===== config.mk =====
export PLATFORM = ihp-sg13g2
export DESIGN_NAME = int_sequencer
export DESIGN_NICKNAME = d
export VERILOG_FILES = /design/src/rtl/int_pkg.sv /design/src/rtl/nmi_edge_detect.sv /design/src/rtl/int_sequencer.sv
export SDC_FILE = /design/constraint.sdc
export NUM_CORES = 1
export LEC_CHECK = 0
export BUFFER_PORTS_ARGS = -buffer_cell sg13g2_buf_1
export CAP_MARGIN = 20
export CELL_PAD_IN_SITES_DETAIL_PLACEMENT = 1
export CELL_PAD_IN_SITES_GLOBAL_PLACEMENT = 2
export CORE_ASPECT_RATIO = 0.9
export CORE_UTILIZATION = 27
export CTS_CLUSTER_DIAMETER = 60
export DETAILED_ROUTE_END_ITERATION = 8
export GPL_TIMING_DRIVEN = 0
export PLACE_DENSITY = 0.93
export RECOVER_POWER = 100
export SYNTH_ARGS = -nofsm -noshare
export SYNTH_HDL_FRONTEND = slang
export SYNTH_SLANG_ARGS = --single-unit

===== constraint.sdc =====
create_clock -name clk -period 3.1 [get_ports clk]
set_clock_uncertainty 0.2 [all_clocks]
set_input_delay 0.465 -clock clk [delete_from_list [all_inputs] [get_ports clk]]
set_output_delay 0.465 -clock clk [all_outputs]
set_load 0.01 [all_outputs]

===== src/rtl/int_pkg.sv =====
// Shared types and constants for the interrupt/reset sequencer and control.
`timescale 1ns/1ps
package int_pkg;

  typedef enum logic [3:0] {
    RST_HOLD, RST_1, RST_2, RST_3, IDLE,
    PUSH_PCH, PUSH_PCL, PUSH_P, VEC_LO, VEC_HI, LOAD
  } int_state_t;

  typedef enum logic [1:0] {
    KIND_NONE = 2'd0,
    KIND_IRQ  = 2'd1,
    KIND_NMI  = 2'd2,
    KIND_RST  = 2'd3
  } int_kind_t;

  localparam logic [15:0] VEC_NMI    = 16'hFFFA;
  localparam logic [15:0] VEC_RST    = 16'hFFFC;
  localparam logic [15:0] VEC_IRQ    = 16'hFFFE;
  localparam logic [7:0]  STACK_PAGE = 8'h01;

  // P register bit positions
  localparam int P_I = 2;
  localparam int P_B = 4;
  localparam int P_U = 5;

  // P as it lands on the stack: unused bit reads 1, B marks a software BRK
  function automatic logic [7:0] push_p(input logic [7:0] p, input logic brk);
    logic [7:0] r;
    r      = p;
    r[P_U] = 1'b1;
    r[P_B] = brk;
    return r;
  endfunction

endpackage


===== src/rtl/nmi_edge_detect.sv =====
// Two-flop synchronizer on nmi_n plus a one-cycle falling-edge pulse.
`timescale 1ns/1ps
module nmi_edge_detect (
  input  logic clk,
  input  logic rst_n,
  input  logic nmi_n,
  output logic nmi_fall
);

  logic sync0, sync1, prev;

  // synchronize the pin and keep one cycle of history for edge detection
  always_ff @(posedge clk or negedge rst_n) begin
    if (!rst_n) begin
      sync0 <= 1'b1;
      sync1 <= 1'b1;
      prev  <= 1'b1;
    end else begin
      sync0 <= nmi_n;
      sync1 <= sync0;
      prev  <= sync1;
    end
  end

  assign nmi_fall = prev & ~sync1;

endmodule


===== src/rtl/int_sequencer.sv =====
// Reset / NMI / IRQ / BRK sequencer: owns the bus while it pushes PC and P,
// fetches the vector and hands the new PC back to control.
`timescale 1ns/1ps
module int_sequencer
  import int_pkg::*;
#(
  parameter logic [15:0] NMI_VEC = VEC_NMI,
  parameter logic [15:0] RST_VEC = VEC_RST,
  parameter logic [15:0] IRQ_VEC = VEC_IRQ
) (
  input  logic        clk,
  input  logic        rst_n,
  input  logic        nmi_n,
  input  logic        irq_n,
  input  logic        brk_req,
  input  logic        sync,
  input  logic [7:0]  p_in,
  input  logic [7:0]  s_in,
  input  logic [15:0] pc_in,
  input  logic [7:0]  din,
  output logic        busy,
  output logic [15:0] addr_out,
  output logic        addr_en,
  output logic [7:0]  dout,
  output logic        mem_rw,
  output logic        s_dec,
  output logic [15:0] pc_out,
  output logic        pc_ld,
  output logic        p_set_i,
  output logic [1:0]  int_kind
);

  int_state_t state, state_nxt;
  int_kind_t  kind_q;
  logic       nmi_fall, nmi_pend, brk_pend, is_brk;
  logic       irq_ok, nmi_hit, start, enter_vec;
  logic [7:0] vec_lo;
  logic [15:0] vec, stack_addr;

  nmi_edge_detect u_nmi (
    .clk      (clk),
    .rst_n    (rst_n),
    .nmi_n    (nmi_n),
    .nmi_fall (nmi_fall)
  );

  assign irq_ok     = ~irq_n & ~p_in[P_I];
  // an edge arriving on the selection cycle still counts, so late NMIs can hijack
  assign nmi_hit    = nmi_pend | nmi_fall;
  assign start      = (state == IDLE) && sync && (nmi_pend || brk_pend || irq_ok);
  assign enter_vec  = (state == RST_3) || (state == PUSH_P);
  assign stack_addr = {STACK_PAGE, s_in};
  assign int_kind   = kind_q;

  // state register
  always_ff @(posedge clk or negedge rst_n) begin
    if (!rst_n) state <= RST_HOLD;
    else        state <= state_nxt;
  end

  // next-state sequencing
  always_comb begin
    state_nxt = state;
    case (state)
      RST_HOLD: state_nxt = RST_1;
      RST_1:    state_nxt = RST_2;
      RST_2:    state_nxt = RST_3;
      RST_3:    state_nxt = VEC_LO;
      IDLE:     if (start) state_nxt = PUSH_PCH;
      PUSH_PCH: state_nxt = PUSH_PCL;
      PUSH_PCL: state_nxt = PUSH_P;
      PUSH_P:   state_nxt = VEC_LO;
      VEC_LO:   state_nxt = VEC_HI;
      VEC_HI:   state_nxt = LOAD;
      LOAD:     state_nxt = IDLE;
      default:  state_nxt = RST_HOLD;
    endcase
  end

  // pending request flags; a new edge/request wins over a same-cycle clear
  // except when that edge is the one being serviced
  always_ff @(posedge clk or negedge rst_n) begin
    if (!rst_n) begin
      nmi_pend <= 1'b0;
      brk_pend <= 1'b0;
    end else begin
      if ((state == PUSH_P) && nmi_hit) nmi_pend <= 1'b0;
      else if (nmi_fall)                nmi_pend <= 1'b1;
      if (brk_req)        brk_pend <= 1'b1;
      else if (enter_vec) brk_pend <= 1'b0;
    end
  end

  // per-sequence data: BRK flag for the pushed P, vector choice, vector low byte
  always_ff @(posedge clk or negedge rst_n) begin
    if (!rst_n) begin
      is_brk <= 1'b0;
      kind_q <= KIND_NONE;
      vec_lo <= 8'h00;
    end else begin
      if (start) is_brk <= ~nmi_pend & brk_pend;
      if (enter_vec)
        kind_q <= (state == RST_3) ? KIND_RST : (nmi_hit ? KIND_NMI : KIND_IRQ);
      else if (state == LOAD)
        kind_q <= KIND_NONE;
      if (state == VEC_HI) vec_lo <= din;
    end
  end

  // vector address follows the latched source
  always_comb begin
    case (kind_q)
      KIND_NMI: vec = NMI_VEC;
      KIND_RST: vec = RST_VEC;
      default:  vec = IRQ_VEC;
    endcase
  end

  // bus and core-update outputs decoded from state
  always_comb begin
    busy     = 1'b1;
    addr_en  = 1'b1;
    mem_rw   = 1'b1;
    addr_out = 16'h0000;
    dout     = 8'h00;
    s_dec    = 1'b0;
    pc_out   = 16'h0000;
    pc_ld    = 1'b0;
    p_set_i  = 1'b0;
    case (state)
      RST_HOLD: addr_en = 1'b0;
      IDLE: begin
        busy    = 1'b0;
        addr_en = 1'b0;
      end
      RST_1, RST_2, RST_3: begin
        addr_out = stack_addr;
        s_dec    = 1'b1;
      end
      PUSH_PCH, PUSH_PCL, PUSH_P: begin
        addr_out = stack_addr;
        mem_rw   = 1'b0;
        s_dec    = 1'b1;
        dout     = (state == PUSH_PCH) ? pc_in[15:8] :
                   (state == PUSH_PCL) ? pc_in[7:0]  : push_p(p_in, is_brk);
      end
      VEC_LO: addr_out = vec;
      VEC_HI: addr_out = vec + 16'd1;
      LOAD: begin
        addr_out = vec + 16'd1;
        pc_out   = {din, vec_lo};
        pc_ld    = 1'b1;
        p_set_i  = 1'b1;
      end
      default: ;
    endcase
  end

endmodule


**Word level (Yosys, flattened, before mapping)**

Cells that the tools add are included.

- Register bits: 20
- Bits of input ports: 46
- Output and inout bits: 48
- Logic and storage cells: 67

- Add/subtract/negate cells: 1
- Equality and inequality tests: 13
- Muxes and demuxes: 21
- Bitwise gates (word level): 8
- Reduce and logical (&&, ||, !) cells: 15

Operator list:

| cell | count |
|---|---|
| 16-bit case mux with 3 select lines | 1 |
| 4-bit case mux with 10 select lines | 1 |
| 8-bit 2-to-1 mux | 3 |
| 16-bit by 1-bit adder with 16-bit output, second input constant | 1 |
| 4-bit by 3-bit == test with 1-bit output, second input constant | 4 |
| 16-bit 2-to-1 mux | 1 |
| 4-bit == test, second input constant | 3 |
| 1-bit 2-to-1 mux | 9 |
| 4-bit by 2-bit == test with 1-bit output, second input constant | 2 |
| 2-bit 2-to-1 mux | 4 |
| 3-bit case mux with 2 select lines | 1 |
| 2-bit nonzero test | 3 |
| 2-bit OR reduction | 3 |
| 6-bit OR reduction | 1 |
| 2-bit == test, second input constant | 2 |
| 4-bit by 1-bit == test with 1-bit output, second input constant | 1 |
| 4-bit zero test | 1 |
| 4-bit 2-to-1 mux | 1 |
| 1-bit NOT | 4 |
| 1-bit bitwise AND | 3 |
| 1-bit logical AND | 3 |
| 1-bit logical OR | 3 |
| 3-bit OR reduction | 1 |
| 2-bit != test, second input constant | 1 |
| 1-bit OR | 1 |

**Depth between registers and ports, before layout**

Gate-level depths: netlist of the first run.

- Word-level depth: 6
- Mapped depth: 6
- Depth with buffers taken out: 5

**By module**

From an unflattened synthesis of the first run, not the netlist that was laid out.

- Cells, all modules: 144
- Area, all modules: 2371.1 um^2

By module, submodules not included:

| module | times used | cells each | area an instance (um^2) | sequential area each (um^2) |
|---|---|---|---|---|
| int_sequencer | 1 | 139 | 2206.0 | 832.8 |
| nmi_edge_detect | 1 | 5 | 165.1 | 147.0 |

**Worst setup path before layout of the first run**

OpenSTA, ideal clock, no wires.

- Path type: register -> output
- From: reg state[3]
- To: out pc_out[0]
- Arrival: 0.826 ns
- Data required time: 2.435 ns
- Slack: 1.609 ns
- Cell stages (with the launch flop): 7
- Path buffers: 2
- Path through: dfrbpq_1 > buf_8 > nor2b_2 > nand2_2 > nor2_2 > buf_8 > and2_1

- Word-level cells in the longest chain between the ends: 2

RTL lines:

| item | RTL line | RTL |
|---|---|---|
| from (decl) | int_sequencer.sv:33 | `int_state_t state, state_nxt;` |
| from (signal assigned) | int_sequencer.sv:58 | `else state <= state_nxt;` |
| 4-bit == test | int_sequencer.sv:130 | `case (state)` |
| 16-bit 2-to-1 mux | int_sequencer.sv:130 |  |
| to (decl) | int_sequencer.sv:27 | `output logic [15:0] pc_out,` |

No other way between the ends.

**Final worst setup path of the first run**

- From: reg state[0]
- To: out pc_out[0]

Same word-level chain as after synthesis.

==> results of run 1 <==
## cell usage in the layout, fill, tap and decap left out, types with 2 or more instances in the layout
cell and count:
sg13g2_inv_1 7, sg13g2_dfrbpq_1 20, sg13g2_o21ai_1 4, sg13g2_a221oi_1 3
sg13g2_and2_1 16, sg13g2_a21oi_1 2, sg13g2_a22oi_1 11, sg13g2_nor2b_1 4
sg13g2_mux2_1 15, sg13g2_nand3b_1 2, sg13g2_buf_4 5, sg13g2_or2_1 4
sg13g2_nand2b_1 5, sg13g2_nand2_1 8, sg13g2_buf_1 119, sg13g2_nor2_1 16
sg13g2_dlygate4sd3_1 2, sg13g2_a21o_1 6
## cells by family after synthesis
| kind of cell | after synthesis |
|---|---|
| buf+inv | 22 |
| flops | 20 |
| mux | 15 |
| simple gates | 58 |
| compound gates | 26 |
## state kept, by name (all words and copies together) (netlist names)
signal	flops
is_brk	1
brk_pend	1
u_nmi.sync1	1
vec_lo	8
state	4
u_nmi.sync0	1
int_kind	2
nmi_pend	1
u_nmi.prev	1
## metrics by stage
step                cell area (sq um)  utilization [%]  setup WS (ps)  total power [W]
CTS                              3120             39.0            736          0.00122
floorplan                        2260                -           1610         0.000887
finish                           3060             38.4            616          0.00118
global placement                 2920             36.6           1400          0.00106
detailed placement               3030             37.9            946          0.00111
global route                     3060             38.4            428          0.00127
## path summary, 6_finish.rpt
path | start | to | slack (ps) | cells past startpoint
max | state[0] | pc_out[0] | 620 | 8
min | u_nmi.sync1 | u_nmi.prev | 0.5 | 0
max reg2reg | state[0] | vec_lo[4] | 1050 | 7
min reg2reg | u_nmi.sync1 | u_nmi.prev | 0.5 | 0
max in group asynchronous | rst_n | u_nmi.sync0 | 1830 | 3
min in group asynchronous | rst_n | state[3] | 320 | 1
## power by group through the flow
stage	combinational, W	sequential, W	clock [W]
after global routing	0.000613	0.000526	0.000127
after CTS	0.000582	0.000523	0.000117
after floorplan	0.000370	0.000517	0
after detailed placement	0.000580	0.000526	0
after global placement	0.000543	0.000522	0
final	0.000546	0.000518	0.000114
## timing repair
action / in CTS / in global routing
endpoints found under the hold margin: 1 / 0
setup endpoints to repair: 0 / 0
hold buffers: 1 / 0
## layout make-up
| type | count | area [sq um] | area share (%) |
|---|---|---|---|
| inverter | 7 | 38.1 | 1.24 |
| multi-input combinational | 99 | 1060 | 34.7 |
| sequential | 20 | 980 | 32.0 |
| timing repair buffer | 107 | 786 | 25.7 |
| buffer | 15 | 125 | 4.09 |
| clock buffer | 5 | 72.6 | 2.37 |
## metal layers
metal	part of all wire (%)	global-route usage, %	vias up
Metal5	0	0	-
Metal4	0.094	0	0
Metal3	46	8.78	4
Metal2	53	14.1	585
Metal1	-	-	714
==> impl_metrics.env, run 1 <==
export IMPL_synth_seq_area_share_pct=43.4
export IMPL_period_needed_ps=2480
export IMPL_io_pin_count=94
export IMPL_routedWlPerCell_microns=25.2
export IMPL_worst_path_dominant_cell_family="buffers and inverters"
export IMPL_grtUsageTotal_pct=5.53
export IMPL_grt_start_max_net_pins=9
export IMPL_transition_time_at_the_pin_with_the_least_slew_margin_ps=343
export IMPL_die_y_microns=122
export IMPL_top_cell_types_by_occurrence_after_synthesis="sg13g2_dfrbpq_1 (20), sg13g2_and2_1 (16), sg13g2_mux2_1 (15), sg13g2_nor2_1 (15), sg13g2_a22oi_1 (11)"
export IMPL_ir_drop_v=0.00259
export IMPL_grt_pass1_wl_mm=9.74
export IMPL_fillerInstances=623
export IMPL_power_switching_w=0.000379
export IMPL_run_status="complete, no violations"
export IMPL_syn_to_layout_area_delta_pct=35.6
export IMPL_vias=1303
export IMPL_critPathArrivalTime_ps=1820
export IMPL_cts_clk_slew_worst_paths_ps=40
export IMPL_detailroute_wirelength_metal3_mm=2.96
export IMPL_max_freq_mhz=403
export IMPL_synth_warning_count=1
export IMPL_crit_path_top_delay_cell="sg13g2_dlygate4sd3_1"
export IMPL_critPathCaptureType="output pin"
export IMPL_worstPathBufferInverterCount=6
export IMPL_first_iter_violations=42
export IMPL_worstSetupPathType="flip-flop to output pin"
export IMPL_p_leak_nw=294
export IMPL_dominant_combinational_cell_family_by_area_after_synthesis="simple AND/OR/NAND/NOR gates"
export IMPL_finalWirelength_mm=6.39
export IMPL_crit_path_cell_trace="dlygate4sd3_1, buf_1, nor2_1, buf_1, buf_1, buf_1, and2_1, buf_1"
export IMPL_cp_max_fo=8
export IMPL_wl_metal4_microns=6
export IMPL_cp_common_cell="sg13g2_buf_1"
export IMPL_cts_root_buf="sg13g2_buf_4"
export IMPL_sequentialPowerShare_pct=43.9
export IMPL_post_route_period_util_pct=80.1
export IMPL_tritoncts="built"
export IMPL_synth_simple_gate_area_share_pct=22.4
export IMPL_hpwlAfterDp_mm=5.48
export IMPL_synthMostInstantiatedCell="sg13g2_dfrbpq_1"
export IMPL_clock_latency_ps=190
export IMPL_timing_final_hold_violations=0
export IMPL_switching_share_pct=32.2
export IMPL_clock_sink_count=20
export IMPL_tap_cell_count=0
export IMPL_core_sq_um=7980
export IMPL_grt_antenna_before_repair=0
export IMPL_synth_seq_cells=20
export IMPL_yosysTopAreaCell="sg13g2_dfrbpq_1"
export IMPL_finalSetupViolCount=0
export IMPL_cts_post_setup_buffers_inserted=0
export IMPL_timing_critical_path_required_ps=2430
export IMPL_core_rowCount=22
export IMPL_yosys_area_top_type_share_pct=43.4
export IMPL_antenna_cells=0
export IMPL_min_delay_path_class="flip-flop to flip-flop"
export IMPL_timing_critical_path_slowest_cell_delay_ps=390
export IMPL_die_area_sq_um=16000
export IMPL_design_final_nets=301
export IMPL_vias_per_cell=5.15
export IMPL_initial_core_util_pct=28.3
export IMPL_post_synth_main_area_contributors="sg13g2_dfrbpq_1 (43%), sg13g2_mux2_1 (12%), sg13g2_and2_1 (6.4%)"
export IMPL_ys_flop_type="sg13g2_dfrbpq_1"
export IMPL_share_clk_of_total_power_pct=9.7
export IMPL_fp_dieW_microns=131
export IMPL_io_buffers=91
export IMPL_gr_total_overflow=0
export IMPL_fin_worst_hold_slack_ps=0.514
export IMPL_htreeDepth=2
export IMPL_vias_in_the_first_global_route=1413
export IMPL_dpl_cell_count=247
export IMPL_synth_nets=187
export IMPL_power_dens_cells_nw_per_um2=385
export IMPL_synth_compound_area_share_pct=13.0
export IMPL_crit_path_start_kind="flip-flop"
export IMPL_clk_path_buf_depth=2
export IMPL_netlist_area_sq_um=2260
export IMPL_synthXorXnorAreaFrac_pct=0
export IMPL_synth_area_mux_share_pct=12.1
export IMPL_netlist_cell_type_count=24
export IMPL_setup_repair_after_global_routing_missed_its_margin="false"
export IMPL_int_power_w=0.000799
export IMPL_drtPass1Iterations=6
export IMPL_pins_over_their_fanout_limit=0
export IMPL_post_layout_nonfiller_instances=253
export IMPL_drc=0
export IMPL_setup_total_negative_slack_ps=0
export IMPL_finalMaxSlewViolations=0
export IMPL_cts_inserted_buffers=5
export IMPL_max_cap_violations=0
export IMPL_drive_gt1_share_pct=2.37
export IMPL_metal2Wirelength_mm=3.42
export IMPL_post_synth_cell_area_avg_sq_um=16.0
export IMPL_gp_congestion=0.535
export IMPL_synth_cells=141
export IMPL_power_frac_comb_pct=46.4
export IMPL_ctsResizeCount=0
export IMPL_drt_antenna_net_count=0
export IMPL_worst_slew_margin_rel_pct=86.3
Power figures use the tool's default switching activity.
==> run 2: changes to the inputs <==
Settings changed: CORE_UTILIZATION 27 to 22, PLACE_DENSITY 0.93 to 0.82.
Clock period 3.1 ns to 2 ns, I/O delays scaled along.
==> impl_metrics.env, run 2 (synthesized netlist as in run 1, its figures left out) <==
export IMPL_pins_over_their_fanout_limit=0
export IMPL_grtUsageTotal_pct=4.91
export IMPL_crit_path_top_delay_cell="sg13g2_dfrbpq_1"
export IMPL_worst_slew_margin_rel_pct=86.8
export IMPL_wl_metal4_microns=20
export IMPL_die_area_sq_um=18600
export IMPL_drive_gt1_share_pct=7.81
export IMPL_finalSetupViolCount=0
export IMPL_post_route_period_util_pct=93.4
export IMPL_worst_path_dominant_cell_family="buffers and inverters"
export IMPL_syn_to_layout_area_delta_pct=39.9
export IMPL_worstPathBufferInverterCount=6
export IMPL_min_delay_path_class="flip-flop to flip-flop"
export IMPL_detailroute_wirelength_metal3_mm=3.06
export IMPL_clk_path_buf_depth=2
export IMPL_drc=0
export IMPL_grt_antenna_before_repair=0
export IMPL_p_leak_nw=418
export IMPL_hpwlAfterDp_mm=5.71
export IMPL_clock_latency_ps=180
export IMPL_timing_critical_path_required_ps=1500
export IMPL_gr_total_overflow=0
export IMPL_clock_sink_count=20
export IMPL_power_dens_cells_nw_per_um2=598
export IMPL_drt_antenna_net_count=0
export IMPL_routedWlPerCell_microns=26.0
export IMPL_io_buffers=91
export IMPL_setup_repair_after_global_routing_missed_its_margin="false"
export IMPL_tap_cell_count=0
export IMPL_first_iter_violations=34
export IMPL_layout_common_cells="sg13g2_buf_1 (113), sg13g2_dfrbpq_1 (20), sg13g2_and2_1 (16)"
export IMPL_die_y_microns=131
export IMPL_max_cap_violations=0
export IMPL_cp_common_cell="sg13g2_buf_8"
export IMPL_ir_drop_v=0.00768
export IMPL_cts_inserted_buffers=5
export IMPL_io_pin_count=94
export IMPL_timing_final_hold_violations=0
export IMPL_timing_critical_path_slowest_cell_delay_ps=190
export IMPL_run_status="complete, no violations"
export IMPL_critPathCaptureType="output pin"
export IMPL_cts_clk_slew_worst_paths_ps=40
export IMPL_vias=1266
export IMPL_final_common_cell="sg13g2_buf_1"
export IMPL_finalWirelength_mm=6.67
export IMPL_cp_max_fo=8
export IMPL_max_freq_mhz=536
export IMPL_drtPass1Iterations=4
export IMPL_core_rowCount=25
export IMPL_cts_root_buf="sg13g2_buf_4"
export IMPL_transition_time_at_the_pin_with_the_least_slew_margin_ps=330
export IMPL_metal2Wirelength_mm=3.59
export IMPL_grt_start_max_net_pins=9
export IMPL_grt_pass1_wl_mm=10.3
export IMPL_crit_path_cell_trace="buf_8, buf_2, nor2b_2, nand2_2, nor2_2, buf_8, buf_8, buf_2, and2_1, buf_1"
export IMPL_critPathArrivalTime_ps=1370
export IMPL_setup_total_negative_slack_ps=0
export IMPL_fp_dieW_microns=142
export IMPL_period_needed_ps=1870
export IMPL_place_area_sq_um=3030
export IMPL_largest_register_ffs=8
export IMPL_antenna_cells=0
export IMPL_gp_congestion=0.530
export IMPL_vias_in_the_first_global_route=1498
export IMPL_core_sq_um=10000
export IMPL_finalMaxSlewViolations=0
export IMPL_worstSetupPathType="flip-flop to output pin"
export IMPL_design_final_nets=304
export IMPL_htreeDepth=2
export IMPL_initial_core_util_pct=22.5
export IMPL_post_route_cell_area_sq_um=3160
export IMPL_vias_per_cell=4.95
export IMPL_crit_path_start_kind="flip-flop"
export IMPL_tritoncts="built"
export IMPL_registers_top_by_ff_count="vec_lo"
run 2: cell count changes in the layout (fill, tap and decap cells not counted), sizes merged:
cell and delta:
buf +5, dlygate4sd2 -1, dlygate4sd3 -1
run 2: final timing paths:
check / slack [ps] / to / cells past startpoint / startpoint
worst max-delay path: 130 / pc_out[14] / 10 / state[3]
worst min-delay path: 10 / u_nmi.prev / 0 / u_nmi.sync1
worst max register to register: 360 / vec_lo[7] / 7 / state[0]
worst min register to register: 10 / u_nmi.prev / 0 / u_nmi.sync1
max in group asynchronous: 900 / u_nmi.prev / 3 / rst_n
min in group asynchronous: 140 / vec_lo[5] / 1 / rst_n
run 2: layout make-up:
type                            instances  area (sq um)
Buffer                                 15           165
Clock buffer                            5          72.6
Inverter                                7          39.9
Sequential cell                        20           980
Multi-Input combinational cell         99          1070
Fill cell                             781          6860
Timing Repair Buffer                  110           835
run 2: power breakdown:
| part | switching, W | internal, W | total, W |
|---|---|---|---|
| logic | 0.000459 | 0.000448 | 0.000907 |
| registers | 0.0000573 | 0.000750 | 0.000807 |
| clock network | 0.0000854 | 0.0000918 | 0.000178 |
| total | 0.000601 | 0.00129 | 0.00189 |
run 2: repair_timing:
item                       in CTS  in global routing
setup endpoints to repair      13                 21
hold endpoints to repair        1                  0
gates resized for setup         5                  5
hold buffers                    1                  0
setup buffers                   3                  1
run 2: per-layer routing:
layer / vias to the layer above / part of all wire, % / global-route usage [%]
Metal1: 719 / - / -
Metal2: 541 / 54 / 11.9
Metal3: 6 / 46 / 8.14
Metal4: 0 / 0.30 / 0
Metal5: - / 0 / 0
run 2: through the flow:
step | instances | worst slack, ps | hold WS, ps | util (%) | total power, W
2_1_floorplan | 141 | 674 | -16.4 | - | 0.00137
5_1_grt | 256 | 18.0 | 20.9 | 31.5 | 0.00204
3_5_place_dp | 247 | 12.6 | -14.5 | 30.2 | 0.00172
6_report | 256 | 133 | 12.7 | 31.5 | 0.00189
3_3_place_gp | 232 | 449 | -15.8 | 29.1 | 0.00166
4_1_cts | 256 | 55.8 | 9.22 | 31.4 | 0.00192
==> run 3: changes to the inputs <==
Settings changed: CORE_UTILIZATION 22 to 23, GPL_ROUTABILITY_DRIVEN from default to 0, SKIP_CTS_REPAIR_TIMING from default to 1, SYNTH_HIERARCHICAL from default to 1.
==> impl_metrics.env, run 3 <==
export IMPL_drt_antenna_net_count=0
export IMPL_wl_metal4_microns=21
export IMPL_first_iter_violations=38
export IMPL_min_to="u_nmi/sync1"
export IMPL_yosysTopAreaCell="sg13g2_dfrbpq_1"
export IMPL_grtUsageTotal_pct=4.93
export IMPL_max_freq_mhz=527
export IMPL_final_common_cell="sg13g2_buf_1"
export IMPL_cp_max_fo=8
export IMPL_routedWlPerCell_microns=26.6
export IMPL_post_synth_main_area_contributors="sg13g2_dfrbpq_1 (41%), sg13g2_mux2_1 (11%), sg13g2_and2_1 (6.9%)"
export IMPL_crit_path_cell_trace="buf_8, buf_4, nor2b_2, and2_1, buf_8, buf_4, buf_16, buf_2, and2_1, buf_1"
export IMPL_fp_dieW_microns=142
export IMPL_clock_sink_count=20
export IMPL_hpwlAfterDp_mm=5.83
export IMPL_ir_drop_v=0.00386
export IMPL_post_synth_cell_area_avg_sq_um=16.5
export IMPL_largest_register_ffs=8
export IMPL_grt_start_max_net_pins=9
export IMPL_synth_seq_cells=20
export IMPL_synth_seq_area_share_pct=41.3
export IMPL_timing_reg2reg_setup_slack_ps=590
export IMPL_die_y_microns=131
export IMPL_metal2Wirelength_mm=3.95
export IMPL_vias_per_cell=5.03
export IMPL_r2r_worst_path_cells=9
export IMPL_cts_root_buf="sg13g2_buf_4"
export IMPL_design_power_total_w=0.00208
export IMPL_antenna_cells=0
export IMPL_worstPathBufferInverterCount=7
export IMPL_gr_total_overflow=0
export IMPL_post_route_period_util_pct=94.8
export IMPL_place_area_sq_um=3130
export IMPL_min_delay_path_class="flip-flop to flip-flop"
export IMPL_hold_path_startpoint="u_nmi/sync0"
export IMPL_vias=1302
export IMPL_registers_top_by_ff_count="vec_lo"
export IMPL_dpl_cell_count=249
export IMPL_finalWirelength_mm=6.89
export IMPL_drc=0
export IMPL_post_layout_nonfiller_instances=259
export IMPL_fin_worst_hold_slack_ps=-4.25
export IMPL_synth_nets=190
export IMPL_min_delay_path_depth=0
export IMPL_vias_in_the_first_global_route=1413
export IMPL_critPathCaptureType="output pin"
export IMPL_die_area_sq_um=18700
export IMPL_drtPass1Iterations=4
export IMPL_crit_path_top_delay_cell="sg13g2_dfrbpq_1"
export IMPL_syn_to_layout_area_delta_pct=37.6
export IMPL_ys_flop_type="sg13g2_dfrbpq_1"
export IMPL_tritoncts="built"
export IMPL_synth_warning_count=4
export IMPL_crit_path_start_kind="flip-flop"
export IMPL_initial_core_util_pct=23.5
export IMPL_p_leak_nw=416
export IMPL_period_needed_ps=1900
export IMPL_post_route_cell_area_sq_um=3260
export IMPL_critical_path_reg2reg_endpoint="state[2]"
export IMPL_yosys_area_top_type_share_pct=41.3
export IMPL_cts_clk_slew_worst_paths_ps=40
export IMPL_htreeDepth=2
export IMPL_clock_latency_ps=190
export IMPL_tap_cell_count=0
export IMPL_transition_time_at_the_pin_with_the_least_slew_margin_ps=255
export IMPL_setup_total_negative_slack_ps=0
export IMPL_synthMostInstantiatedCell="sg13g2_dfrbpq_1"
export IMPL_power_dens_cells_nw_per_um2=637
export IMPL_timing_critical_path_slowest_cell_delay_ps=190
export IMPL_pins_over_their_fanout_limit=0
export IMPL_design_final_nets=307
export IMPL_cts_inserted_buffers=5
export IMPL_drive_gt1_share_pct=9.65
export IMPL_grt_antenna_before_repair=0
export IMPL_r2r_start="state[3]"
export IMPL_top_cell_types_by_occurrence_after_synthesis="sg13g2_dfrbpq_1 (20), sg13g2_and2_1 (18), sg13g2_mux2_1 (15)"
export IMPL_timing_final_hold_violations=1
export IMPL_max_cap_violations=0
export IMPL_worst_path_dominant_cell_family="buffers and inverters"
export IMPL_layout_common_cells="sg13g2_buf_1 (113), sg13g2_dfrbpq_1 (20), sg13g2_and2_1 (18)"
export IMPL_io_pin_count=94
export IMPL_synth_cells=144
export IMPL_worst_slew_margin_rel_pct=89.8
export IMPL_timing_critical_path_required_ps=1500
export IMPL_grt_pass1_wl_mm=10.1
export IMPL_core_rowCount=25
export IMPL_run_status="complete, but fails checks"
export IMPL_finalSetupViolCount=0
export IMPL_finalMaxSlewViolations=0
export IMPL_violations="hold timing"
export IMPL_netlist_cell_type_count=23
export IMPL_worstSetupPathType="flip-flop to output pin"
export IMPL_setup_repair_after_global_routing_missed_its_margin="false"
export IMPL_clk_path_buf_depth=2
export IMPL_detailroute_wirelength_metal3_mm=2.92
export IMPL_critPathArrivalTime_ps=1400
export IMPL_io_buffers=91
export IMPL_core_sq_um=10100
export IMPL_netlist_area_sq_um=2370
run 3: changes by cell type after synthesis, moves of 2 or more:
cell / before / now
sg13g2_nor2b_1: 3 / 0
sg13g2_a21oi_1: 2 / 4
sg13g2_nor2b_2: 1 / 3
sg13g2_and2_1: 16 / 18
sg13g2_buf_16: 0 / 2
sg13g2_a22oi_1: 11 / 9
sg13g2_nand2_2: 2 / 0
sg13g2_inv_1: 7 / 4
sg13g2_o21ai_1: 4 / 9
run 3: logic make-up (layout without fill, tap and decap cells):
| group | count (synthesis) | count (layout) | share of synthesized area, % |
|---|---|---|---|
| XOR/XNOR | 1 | 1 | 0.612 |
| AO/OA/AOI/OAI | 30 | 30 | 13.6 |
| flip-flops | 20 | 20 | 41.3 |
| multiplexers | 15 | 15 | 11.5 |
| AND/OR/NAND/NOR | 57 | 57 | 21.1 |
| buffers and inverters | 21 | 136 | 11.9 |
run 3: per-layer routing:
| metal | GRT usage [%] | vias up | share of wire (%) |
|---|---|---|---|
| Metal3 | 7.53 | 6 | 42 |
| Metal4 | 0 | 0 | 0.30 |
| Metal5 | 0 | - | 0 |
| Metal1 | - | 728 | - |
| Metal2 | 12.7 | 568 | 57 |
run 3: worst max-delay path by stage:
| stage | start | endpoint | depth (start not counted) | slack, ps |
|---|---|---|---|---|
| finish | state[3] | pc_out[0] | 10 | 100 |
| global route | state[3] | pc_out[2] | 10 | 2 |
| CTS | state[0] | pc_out[2] | 10 | -300 |
| detailed placement | state[0] | pc_out[2] | 10 | -70 |
| global placement | state[0] | pc_out[11] | 7 | 530 |
| floorplan | state[0] | pc_out[0] | 6 | 740 |
run 3: power breakdown:
part | internal, W | switching [W] | total, W
Combinational | 0.000540 | 0.000525 | 0.00107
Clock | 0.0000918 | 0.0000864 | 0.000179
Sequential | 0.000761 | 0.0000742 | 0.000835
Total | 0.00139 | 0.000686 | 0.00208
run 3: layout make-up:
type | count | area [sq um]
fill | 777 | 6810
multi-input combinational | 103 | 1110
sequential | 20 | 980
timing repair buffer | 110 | 822
buffer | 17 | 252
clock buffer | 5 | 72.6
inverter | 4 | 21.8
run 3: through the flow:
| stage | setup slack [ps] | utilization (%) | hold WS [ps] |
|---|---|---|---|
| 2_1_floorplan | 737 | - | -16.4 |
| 3_3_place_gp | 533 | 30.1 | -15.6 |
| 3_5_place_dp | -71.5 | 31.1 | -13.8 |
| 4_1_cts | -298 | 31.8 | -2.50 |
| 5_1_grt | 2.01 | 32.4 | 0.655 |
| 6_report | 104 | 32.4 | -4.25 |
run 3: worst reg2reg max path: cells and delay by family (launching register included):
family | cells | stage delay, ps
buf+inv | 6 | 570
flops | 1 | 190
simple gates | 3 | 340
